## config.mk

```make
export PLATFORM = ihp-sg13g2
export DESIGN_NAME = gray_ptr_rx_flat
export DESIGN_NICKNAME = d
export VERILOG_FILES = /design/src/rtl/gray_ptr_rx_pkg.sv /design/src/rtl/gray_ptr_rx_if.sv /design/src/rtl/gray_ptr_rx_sync_ff.sv /design/src/rtl/gray_ptr_rx.sv /design/src/flat_wrapper.sv
export SDC_FILE = /design/constraint.sdc
export NUM_CORES = 1
export LEC_CHECK = 0
export BUFFER_PORTS_ARGS = -buffer_cell sg13g2_buf_2
export CORE_ASPECT_RATIO = 1.25
export CORE_MARGIN = 22
export CORE_UTILIZATION = 60
export CTS_CLUSTER_DIAMETER = 80
export DETAILED_ROUTE_END_ITERATION = 6
export PLACE_DENSITY = 0.85
export SKIP_LAST_GASP = 1
export SLEW_MARGIN = 10
export SYNTH_ARGS = -nofsm -noshare
export SYNTH_HDL_FRONTEND = slang
export SYNTH_SLANG_ARGS = --single-unit
export TNS_END_PERCENT = 1
```

## constraint.sdc

```tcl
create_clock -name clk -period 2.9 [get_ports clk]
set_input_delay 0.29 -clock clk [delete_from_list [all_inputs] [get_ports clk]]
set_output_delay 0.29 -clock clk [all_outputs]
set_load 0.02 [all_outputs]
```

## src/rtl/gray_ptr_rx_pkg.sv

```systemverilog
// Gray-code helpers shared by the pointer receiver, the matching encoder and
// the async FIFO. Functions work on a fixed 32-bit word; callers zero-extend
// narrower pointers, which leaves both conversions correct for any W <= 32.
package gray_ptr_rx_pkg;

  localparam int MAX_W = 32;

  typedef logic [MAX_W-1:0] word_t;

  // Binary to reflected gray: neighbouring values differ in exactly one bit.
  function automatic word_t bin_to_gray(input word_t b);
    return b ^ (b >> 1);
  endfunction

  // Gray to binary: each binary bit is the XOR of all gray bits at or above it.
  function automatic word_t gray_to_bin(input word_t g);
    word_t b;
    b[MAX_W-1] = g[MAX_W-1];
    for (int i = MAX_W - 2; i >= 0; i--) begin
      b[i] = b[i+1] ^ g[i];
    end
    return b;
  endfunction

  // Number of set bits. Used to detect multi-bit gray transitions.
  function automatic int unsigned popcount(input word_t v);
    int unsigned n;
    n = 0;
    for (int i = 0; i < MAX_W; i++) begin
      n = n + 32'(v[i]);
    end
    return n;
  endfunction

endpackage

```

## src/rtl/gray_ptr_rx_if.sv

```systemverilog
// Bus between the foreign-domain pointer source and the gray receiver.
// master: side that supplies the gray pointer and clears errors.
// slave : the receiver itself.
interface gray_ptr_rx_if #(
  parameter int W = 8
);
  logic [W-1:0] gray_in;
  logic         err_clr;
  logic [W-1:0] bin_out;
  logic         changed;
  logic [W-1:0] delta;
  logic         err;

  modport master (
    output gray_in, err_clr,
    input  bin_out, changed, delta, err
  );

  modport slave (
    input  gray_in, err_clr,
    output bin_out, changed, delta, err
  );
endinterface

```

## src/rtl/gray_ptr_rx_sync_ff.sv

```systemverilog
// Multi-flop synchroniser for a gray word arriving from another clock domain.
// Because the source only ever changes one bit per step, per-bit
// synchronisation yields either the old or the new word, never a blend.
module sync_ff #(
  parameter int W      = 8,
  parameter int STAGES = 2
) (
  input  logic         clk,
  input  logic         rst,
  input  logic [W-1:0] d,
  output logic [W-1:0] q
);

  logic [W-1:0] stage_q [STAGES];
  logic [W-1:0] stage_d [STAGES];

  genvar gi;
  generate
    for (gi = 0; gi < STAGES; gi++) begin : g_stage
      if (gi == 0) begin : g_first
        assign stage_d[gi] = d;
      end else begin : g_rest
        assign stage_d[gi] = stage_q[gi-1];
      end

      // One synchroniser stage, cleared to zero on reset.
      always_ff @(posedge clk or posedge rst) begin
        if (rst) stage_q[gi] <= '0;
        else     stage_q[gi] <= stage_d[gi];
      end
    end
  endgenerate

  assign q = stage_q[STAGES-1];

endmodule

```

## src/rtl/gray_ptr_rx.sv

```systemverilog
// Consumer side of a gray-coded pointer crossing: synchronise, detect updates,
// decode to binary, report step size and flag multi-bit (illegal) transitions.
module gray_ptr_rx
  import gray_ptr_rx_pkg::*;
#(
  parameter int W           = 8,
  parameter int SYNC_STAGES = 2
) (
  input  logic         clk,
  input  logic         rst,
  gray_ptr_rx_if.slave bus
);

  logic [W-1:0] g_s;
  logic [W-1:0] dec;
  logic         update;
  logic         multi_bit;

  logic [W-1:0] g_p_q,     g_p_d;
  logic [W-1:0] bin_q,     bin_d;
  logic [W-1:0] delta_q,   delta_d;
  logic         changed_q, changed_d;
  logic         err_q,     err_d;

  sync_ff #(
    .W      (W),
    .STAGES (SYNC_STAGES)
  ) u_sync (
    .clk (clk),
    .rst (rst),
    .d   (bus.gray_in),
    .q   (g_s)
  );

  // Update detection, decode and error/step computation for the next cycle.
  always_comb begin
    update    = (g_s != g_p_q);
    dec       = W'(gray_to_bin(word_t'(g_s)));
    multi_bit = (popcount(word_t'(g_s ^ g_p_q)) > 1);

    g_p_d     = g_p_q;
    bin_d     = bin_q;
    delta_d   = delta_q;
    changed_d = 1'b0;
    err_d     = err_q;

    if (update) begin
      g_p_d     = g_s;
      bin_d     = dec;
      delta_d   = dec - bin_q;
      changed_d = 1'b1;
    end

    // A fresh error outranks a clear arriving in the same cycle.
    if (update && multi_bit) err_d = 1'b1;
    else if (bus.err_clr)    err_d = 1'b0;
  end

  // Receiver state; zero reset makes gray 0 the initial reference.
  always_ff @(posedge clk or posedge rst) begin
    if (rst) begin
      g_p_q     <= '0;
      bin_q     <= '0;
      delta_q   <= '0;
      changed_q <= 1'b0;
      err_q     <= 1'b0;
    end else begin
      g_p_q     <= g_p_d;
      bin_q     <= bin_d;
      delta_q   <= delta_d;
      changed_q <= changed_d;
      err_q     <= err_d;
    end
  end

  assign bus.bin_out = bin_q;
  assign bus.delta   = delta_q;
  assign bus.changed = changed_q;
  assign bus.err     = err_q;

endmodule
```

## src/flat_wrapper.sv

```systemverilog
// flat-port wrapper written by rule: the top's interface ports become plain ports
module gray_ptr_rx_flat import gray_ptr_rx_pkg::*;
#(
  parameter int W           = 8,
  parameter int SYNC_STAGES = 2
)
  (clk, rst, bus_gray_in, bus_err_clr, bus_bin_out, bus_changed, bus_delta, bus_err);
  gray_ptr_rx_if #(.W(W)) bus_i ();
  input  logic clk;
  input  logic rst;
  input wire logic [$bits(bus_i.gray_in)-1:0] bus_gray_in;
  input wire logic [$bits(bus_i.err_clr)-1:0] bus_err_clr;
  output wire logic [$bits(bus_i.bin_out)-1:0] bus_bin_out;
  output wire logic [$bits(bus_i.changed)-1:0] bus_changed;
  output wire logic [$bits(bus_i.delta)-1:0] bus_delta;
  output wire logic [$bits(bus_i.err)-1:0] bus_err;
  assign bus_i.gray_in = bus_gray_in;
  assign bus_i.err_clr = bus_err_clr;
  assign bus_bin_out = bus_i.bin_out;
  assign bus_changed = bus_i.changed;
  assign bus_delta = bus_i.delta;
  assign bus_err = bus_i.err;
  gray_ptr_rx #(.W(W), .SYNC_STAGES(SYNC_STAGES)) u_core (.clk(clk), .rst(rst), .bus(bus_i));
endmodule
```

==> results of run 1 <==
-- layer usage --
metal | wire length, um | vias up | share of wire
Metal4 | 72 | 0 | 0.014
Metal2 | 3120 | 571 | 0.62
Metal1 | - | 750 | -
Metal3 | 1850 | 18 | 0.37
Metal5 | 0 | - | 0
-- Yosys cell counts, drive strengths merged, types with 2 or more instances --
master	instances
dfrbpq	41
a21oi	20
xnor2	18
nor2	16
buf	14
o21ai	14
nand2	13
inv	10
mux2	8
xor2	8
nand3	5
nand2b	4
nor3	4
a21o	3
and2	3
nand3b	3
nor2b	3
a22oi	2
and3	2
-- layout make-up --
| cell class | instances | area (sq um) |
|---|---|---|
| multi-input cells | 129 | 1380 |
| flip-flops and latches | 41 | 2010 |
| clock buffers | 9 | 131 |
| inverters | 10 | 54.4 |
| repair buffers | 39 | 334 |
| clock inverters | 7 | 38.1 |
| fillers | 274 | 1800 |
-- worst max-delay path: stages, from the launching register on --
cell      delay, ns
dfrbpq_1       0.21
xor2_1         0.25
xor2_1         0.29
xnor2_1        0.27
a21oi_1        0.18
a22oi_1        0.12
nor3_2         0.20
xnor2_1        0.14
mux2_1         0.10
-- power breakdown --
part | switching [uW] | internal, uW
logic | 189 | 161
registers | 48.7 | 875
clock network | 130 | 121
-- per-stage QoR --
stage | area (sq um) | instances | setup slack (ns)
2_1_floorplan | 3610 | 195 | 1.28
3_3_place_gp | 3780 | 219 | 1.15
3_5_place_dp | 3780 | 219 | 1.07
4_1_cts | 3950 | 235 | 1.05
5_1_grt | 3950 | 235 | 0.910
6_report | 3950 | 235 | 1.03
-- state kept, by name, indices dropped and copies added, names as in the netlist --
| signal | cells |
|---|---|
| u_core.bus.err | 1 |
| u_core.bus.changed | 1 |
| u_core.bus.delta | 8 |
| u_core.bus.bin_out | 8 |
| u_core.u_sync.q | 8 |
| u_core.u_sync.stage_d | 8 |
| u_core.g_p_q | 7 |
-- worst max path at each step --
| stage | from | to | slack, ns | cells after the start |
|---|---|---|---|---|
| final | u_core.u_sync.q[7] | u_core.bus.delta[5] | 1.03 | 8 |
| after global routing | u_core.u_sync.q[7] | u_core.bus.delta[6] | 0.91 | 8 |
| after CTS | u_core.u_sync.q[7] | u_core.bus.delta[5] | 1.05 | 8 |
| after detailed placement | u_core.u_sync.q[7] | u_core.bus.delta[5] | 1.07 | 8 |
| after global placement | u_core.u_sync.q[6] | u_core.bus.delta[5] | 1.15 | 8 |
| after floorplan | u_core.u_sync.q[7] | u_core.bus.delta[5] | 1.28 | 9 |
-- layout by cell type, fill, tap and decap left out, drive strengths merged, types with 4 or more instances in the layout --
cell type	Yosys	routed
nor2	16	16
a21oi	20	20
nand2b	4	4
nor3	4	4
dfrbpq	41	41
inv	10	17
o21ai	14	14
nand3	5	5
nand2	13	13
xnor2	18	18
mux2	8	8
buf	14	48
xor2	8	8
-- kinds of logic (layout without fill, tap and decap cells) --
family | Yosys count | in the layout | share of synthesized area
XOR/XNOR | 26 | 26 | 0.104
AND/OR/NAND/NOR | 55 | 55 | 0.131
AO/OA/AOI/OAI | 40 | 40 | 0.106
buffers and inverters | 25 | 65 | 0.0608
flip-flops | 41 | 41 | 0.556
multiplexers | 8 | 8 | 0.0417
==> reports/metrics.csv, run 1 <==
stage,metric,value,unit
synth,Post-Syn Area,0.00361,sq mm
finish,Final Util,0.687,
sta,Pins Over Slew Limit,0,
synth,post-synth top area share,0.556,
route,Residual DRC,0,
finish,fin nets,241,
synth,Syn Nets,206,
grt,total gr overflow,0,
synth,post-synthesis sequential area ratio,0.556,
place,Detail Placement HPWL,3.83,mm
floorplan,# rows,22,
grt,GR Util Metal4,0,
floorplan,die width,113,um
route,routed vias,1339,
floorplan,CORE AREA,0.00575,sq mm
sta,Least-Margin Pin Slew,0.333,ns
route,DR vias/cell,5.70,
synth,number of warnings issued by yosys,1,
worst_hold_path,hold depth,1,
synth,Synth cell types,26,
sta,Final min period,1.87,ns
setup_path,largest fanout on the critical path,7,
flow_run,max-cap violation count,0,
synth,top_reg_cell synth,dfrbpq_1,
power,Max IR drop VDD,3.28,mV
clock_tree,post-CTS sizing,0,
clock_tree,H-tree depth,3,
worst_hold_path,WHS Endpoint,u_core.u_sync.stage_d[4],
sta,final setup violation count,0,
sta,Hold WS,0.149,ns
finish,antenna cells,0,
grt,Metal2 Use GR,0.142,
route,Initial DRC Count,73,
status,outcome,"finished, final reports clean",
synth,Post-Syn Area per Cell,18.5,sq um
place,Buffers on Ports,28,
power,Tot Pwr,1520,uW
synth,cell count after synthesis,195,
clock_tree,clk root buf,buf_4,
synth,synthesized flop and latch total,41,
floorplan,die area,0.0148,sq mm
worst_hold_path,Hold Crit Start,bus_gray_in[4],
grt,vias in the first global route,1338,
route,Antenna Nets Post-Route,0,
grt,Total Routing Usage GR,0.0501,
setup_path,arrival time at the worst endpoint,1.97,ns
clock_tree,TritonCTS clock tree,built,
finish,P&R area growth vs syn,9.34,%
setup_path,Crit Path Category,reg -> reg,
sta,RSZ-0062 raised after global routing,no,
synth,main area contributors after synthesis,"dfrbpq_1, xnor2_1, a21oi_1, o21ai_1, nor2_1",
clock_tree,"Clk pin slew, worst setup/hold paths",0.04,ns
setup_path,"Req. time, crit path",3.01,ns
floorplan,starting density of the core,0.628,
clock_tree,CTS hold repair buffers,0,
route,1st-pass router iterations,4,
floorplan,die height,131,um
route,per-cell routed wire length,21.4,um
setup_path,R2R cell count,8,
sta,Post-Route Setup TNS,0,ns
grt,largest net degree at the start of global routing,9,
sta,Final Hold Viols,0,
power,Lkg Pwr,0.135,uW
power,Power Density,386,mW/mm^2
clock_tree,clock buffer depth,2,
setup_path,CP startpoint kind,flip-flop,
sta,fmax,536,MHz
clock_tree,TritonCTS Sinks,41,
floorplan,Tap Cells,0,
clock_tree,Post-CTS Setup Inserts,0,
setup_path,Worst R2R Setup Slack,1.03,ns
grt,Top Usage Layer GRT,Metal2,
setup_path,critical path capture point type,flip-flop,
sta,pins over their fanout limit,0,
sta,clk_skew,0.00562,ns
worst_hold_path,Hold Crit Class,in -> reg,
setup_path,worst r2r src,u_core.u_sync.q[7],
synth,top cell type by total area after synthesis,dfrbpq_1,
floorplan,I/O pin count,29,
place,routability cong.,0.501,
grt,initial antenna violation count,0,
sta,Final period util,0.644,
grt,GR Util Metal3,0.0670,
grt,first-pass GRT wire length,8.03,mm
clock_tree,Num CTS Buffers,9,
finish,share of layout cells above drive strength 1,0.174,
route,Post-Route WL,5.04,mm
clock_tree,"Clk Latency, worst-skew pair",0.22,ns
sta,slew margin rel.,0.867,
setup_path,Worst R2R End,u_core.bus.delta[5],
No activity file was read; power rests on OpenSTA's default activity.
==> run 2, diff against run 1 <==
--- a/config.mk
+++ b/config.mk
@@ -5,13 +5,14 @@
 export SDC_FILE = /design/constraint.sdc
 export NUM_CORES = 1
 export LEC_CHECK = 0
+export ABC_AREA = 1
 export BUFFER_PORTS_ARGS = -buffer_cell sg13g2_buf_2
 export CORE_ASPECT_RATIO = 1.25
 export CORE_MARGIN = 22
-export CORE_UTILIZATION = 60
+export CORE_UTILIZATION = 56
 export CTS_CLUSTER_DIAMETER = 80
 export DETAILED_ROUTE_END_ITERATION = 6
-export PLACE_DENSITY = 0.85
+export PLACE_DENSITY = 0.81
 export SKIP_LAST_GASP = 1
 export SLEW_MARGIN = 10
 export SYNTH_ARGS = -nofsm -noshare
==> constraint.sdc (replaced) <==
create_clock -name clk -period 1.9 [get_ports clk]
set_input_delay 0.19 -clock clk [delete_from_list [all_inputs] [get_ports clk]]
set_output_delay 0.19 -clock clk [all_outputs]
set_load 0.02 [all_outputs]
==> run 2 against run 1 <==
Effect of this change: the run now ends with negative setup slack unresolved; global-route usage grew 0.87 points; non-clock buffer count grew 33; design area grew 4.3%; setup slack lost 1.1 ns; power grew 35%; synthesized cell count grew 5.1%; wire length grew 13%; largest power group unchanged; highest routed layer unchanged.
==> reports/metrics.csv, run 2 <==
stage,metric,value,unit
status,outcome,finished with violations,
status,failing checks,negative setup slack,
power,Flop pwr share,0.631,
route,per-cell routed wire length,20.3,um
place,Detail Placement HPWL,3.91,mm
grt,Total Routing Usage GR,0.0588,
sta,RSZ-0062 raised after global routing,yes,
setup_path,Crit Path Category,reg -> reg,
setup_path,WP depth,21,
grt,first-pass GRT wire length,9.30,mm
synth,xor and xnor area share after synthesis,0.0633,
grt,vias in the first global route,1547,
synth,Post-Syn Area,0.00344,sq mm
grt,total gr overflow,0,
setup_path,max incr delay on CP,0.20,ns
setup_path,critical path capture point type,flip-flop,
synth,Syn Nets,216,
clock_tree,clk root buf,buf_4,
setup_path,largest delay contributor family on the critical path,simple AND/OR/NAND/NOR gates,
synth,Post-Syn Area per Cell,16.8,sq um
setup_path,CP Cell Sequence,inv_2 -> nand2_2 -> nand3_1 -> nand3_1 -> nand3_1 -> buf_4 -> nand3_1 -> nand3_1 -> nand2_2 -> xnor2_1 -> nand2_2 -> nand2_2 -> nand2_2 -> nand2_2 -> nand2_2 -> nand3_1 -> nand3_1 -> nand2_1 -> nand2_1 -> nand3_1 -> nand2_1,
setup_path,"Req. time, crit path",2.01,ns
flow_run,max-cap violation count,0,
floorplan,Tap Cells,0,
synth,commonest cells in the synthesized netlist,"dfrbpq_1, nand2_1, nand3_1",
sta,Final min period,2.01,ns
sta,final setup margin,-0.107,ns
finish,fin cells,282,
grt,GR Util Metal4,0.00477,
sta,final setup violation count,5,
floorplan,CORE AREA,0.00605,sq mm
clock_tree,"Clk Latency, worst-skew pair",0.23,ns
clock_tree,clock buffer depth,2,
synth,compound-cell area share of the yosys netlist,0.0564,
clock_tree,Num CTS Buffers,9,
synth,synthesized flop and latch total,41,
clock_tree,TritonCTS Sinks,41,
synth,post-synth top area share,0.584,
synth,top cell type by total area after synthesis,dfrbpq_1,
setup_path,R2R cell count,21,
power,switch share,0.220,
setup_path,critical path's slowest cell,dfrbpq_2,
power,Max IR drop VDD,3.88,mV
finish,share of layout cells above drive strength 1,0.220,
grt,Top Usage Layer GRT,Metal2,
place,DP Cell Count,240,
setup_path,Worst R2R Setup Slack,-0.11,ns
power,Lkg Pwr,0.146,uW
floorplan,die area,0.0150,sq mm
sta,clk_skew,0.00728,ns
finish,P&R area growth vs syn,19.7,%
sta,slew margin rel.,0.922,
place,routability cong.,0.490,
synth,number of warnings issued by yosys,1,
synth,post-synthesis simple-gate area fraction,0.232,
sta,Final period util,1.06,
route,Residual DRC,0,
synth,most common cell in the netlist,dfrbpq_1,
route,Antenna Nets Post-Route,0,
setup_path,CP startpoint kind,flip-flop,
finish,Reg area,0.00201,sq mm
place,placement-stage cell area,0.00374,sq mm
worst_hold_path,Hold Crit Class,in -> reg,
setup_path,largest fanout on the critical path,4,
finish,fillers,292,
clock_tree,TritonCTS clock tree,built,
floorplan,die width,114,um
grt,initial antenna violation count,0,
finish,fin nets,288,
sta,Least-Margin Pin Slew,0.196,ns
sta,Final Hold Viols,0,
finish,Multi-input gate area,0.00122,sq mm
synth,post-synthesis mux area share,0,
sta,pins over their fanout limit,0,
floorplan,die height,132,um
power,Power Density,501,mW/mm^2
setup_path,most used cell along the critical path,nand3_1,
synth,Synth cell types,18,
finish,antenna cells,0,
setup_path,CP Buf/Inv Count,2,
setup_path,arrival time at the worst endpoint,2.12,ns
worst_hold_path,hold depth,1,
finish,Finished Cell Area,0.00412,sq mm
route,Initial DRC Count,71,
synth,top_reg_cell synth,dfrbpq_1,
grt,largest net degree at the start of global routing,9,
grt,Metal2 Use GR,0.167,
finish,"commonest non-fill, non-tap cell in the layout",buf_1,
grt,GR Util Metal3,0.0747,
place,Buffers on Ports,28,
floorplan,I/O pin count,29,
finish,most frequent cells in the layout,"buf_1, dfrbpq_1, inv_1, buf_2, nand3_1",
floorplan,starting density of the core,0.569,
route,DR vias/cell,5.38,
synth,cell count after synthesis,205,
power,Gate power share,0.181,
synth,main combinational cell family by area after synthesis,simple AND/OR/NAND/NOR gates,
sta,fmax,498,MHz
power,Clock power frac,0.188,
power,Tot Pwr,2060,uW
route,1st-pass router iterations,4,
clock_tree,"Clk pin slew, worst setup/hold paths",0.05,ns
clock_tree,CTS hold repair buffers,0,
route,routed vias,1516,
synth,main area contributors after synthesis,"dfrbpq_1, nand3_1, xnor2_1, nand2_1, nand2_2",
sta,Pins Over Slew Limit,0,
place,"worst slack, placed",-0.0876,ns
power,Psw,453,uW
synth,post-synthesis sequential area ratio,0.584,
clock_tree,H-tree depth,3,
floorplan,# rows,23,
route,Post-Route WL,5.72,mm
power,P_int,1610,uW
run 2: power groups by stage:
stage          sequential (uW)  clock, uW  combinational [uW]
2_1_floorplan             1350          0                 176
3_3_place_gp              1310          0                 326
3_5_place_dp              1310          0                 333
4_1_cts                   1300        395                 367
5_1_grt                   1310        439                 414
6_report                  1300        389                 373
run 2: routing by layer:
| metal | wire length (um) | up-vias |
|---|---|---|
| Metal1 | - | 829 |
| Metal2 | 3390 | 649 |
| Metal3 | 2010 | 38 |
| Metal4 | 323 | 0 |
| Metal5 | 0 | - |
run 2: final cells by class:
class | instances | share of cell area
sequential | 41 | 0.488
multi-input combinational | 129 | 0.297
timing repair buffer | 72 | 0.141
inverter | 24 | 0.0326
clock buffer | 9 | 0.0317
clock inverter | 7 | 0.00925
run 2: cells by family after synthesis:
group	Yosys count
XOR/XNOR	15
AND/OR/NAND/NOR	93
flip-flops	41
buffers and inverters	35
AO/OA/AOI/OAI	21
run 2: metrics by stage:
stage                     TNS (ns)  hold WS [ns]   util
after floorplan                  0         0.184      -
after global routing         -1.62        0.0130  0.681
after detailed placement    -0.224         0.184  0.618
after global placement           0         0.185  0.618
after CTS                   -0.130        0.0349  0.676
final                       -0.394        0.0443  0.681
run 2: path summary, 6_finish.rpt:
check                                          from                  endpoint
setup / recovery                 u_core.u_sync.q[6]       u_core.bus.delta[7]
hold / removal                       bus_gray_in[0]  u_core.u_sync.stage_d[0]
setup reg to reg                 u_core.u_sync.q[6]       u_core.bus.delta[7]
hold reg to reg            u_core.u_sync.stage_d[3]        u_core.u_sync.q[3]
max in group asynchronous                       rst       u_core.bus.delta[5]
min in group asynchronous                       rst     u_core.bus.bin_out[1]
run 2: repair_timing:
item	in CTS	in global routing
endpoints found under the setup margin	4	7
pin swaps	7	9
setup buffers	23	5
resized for setup	3	2
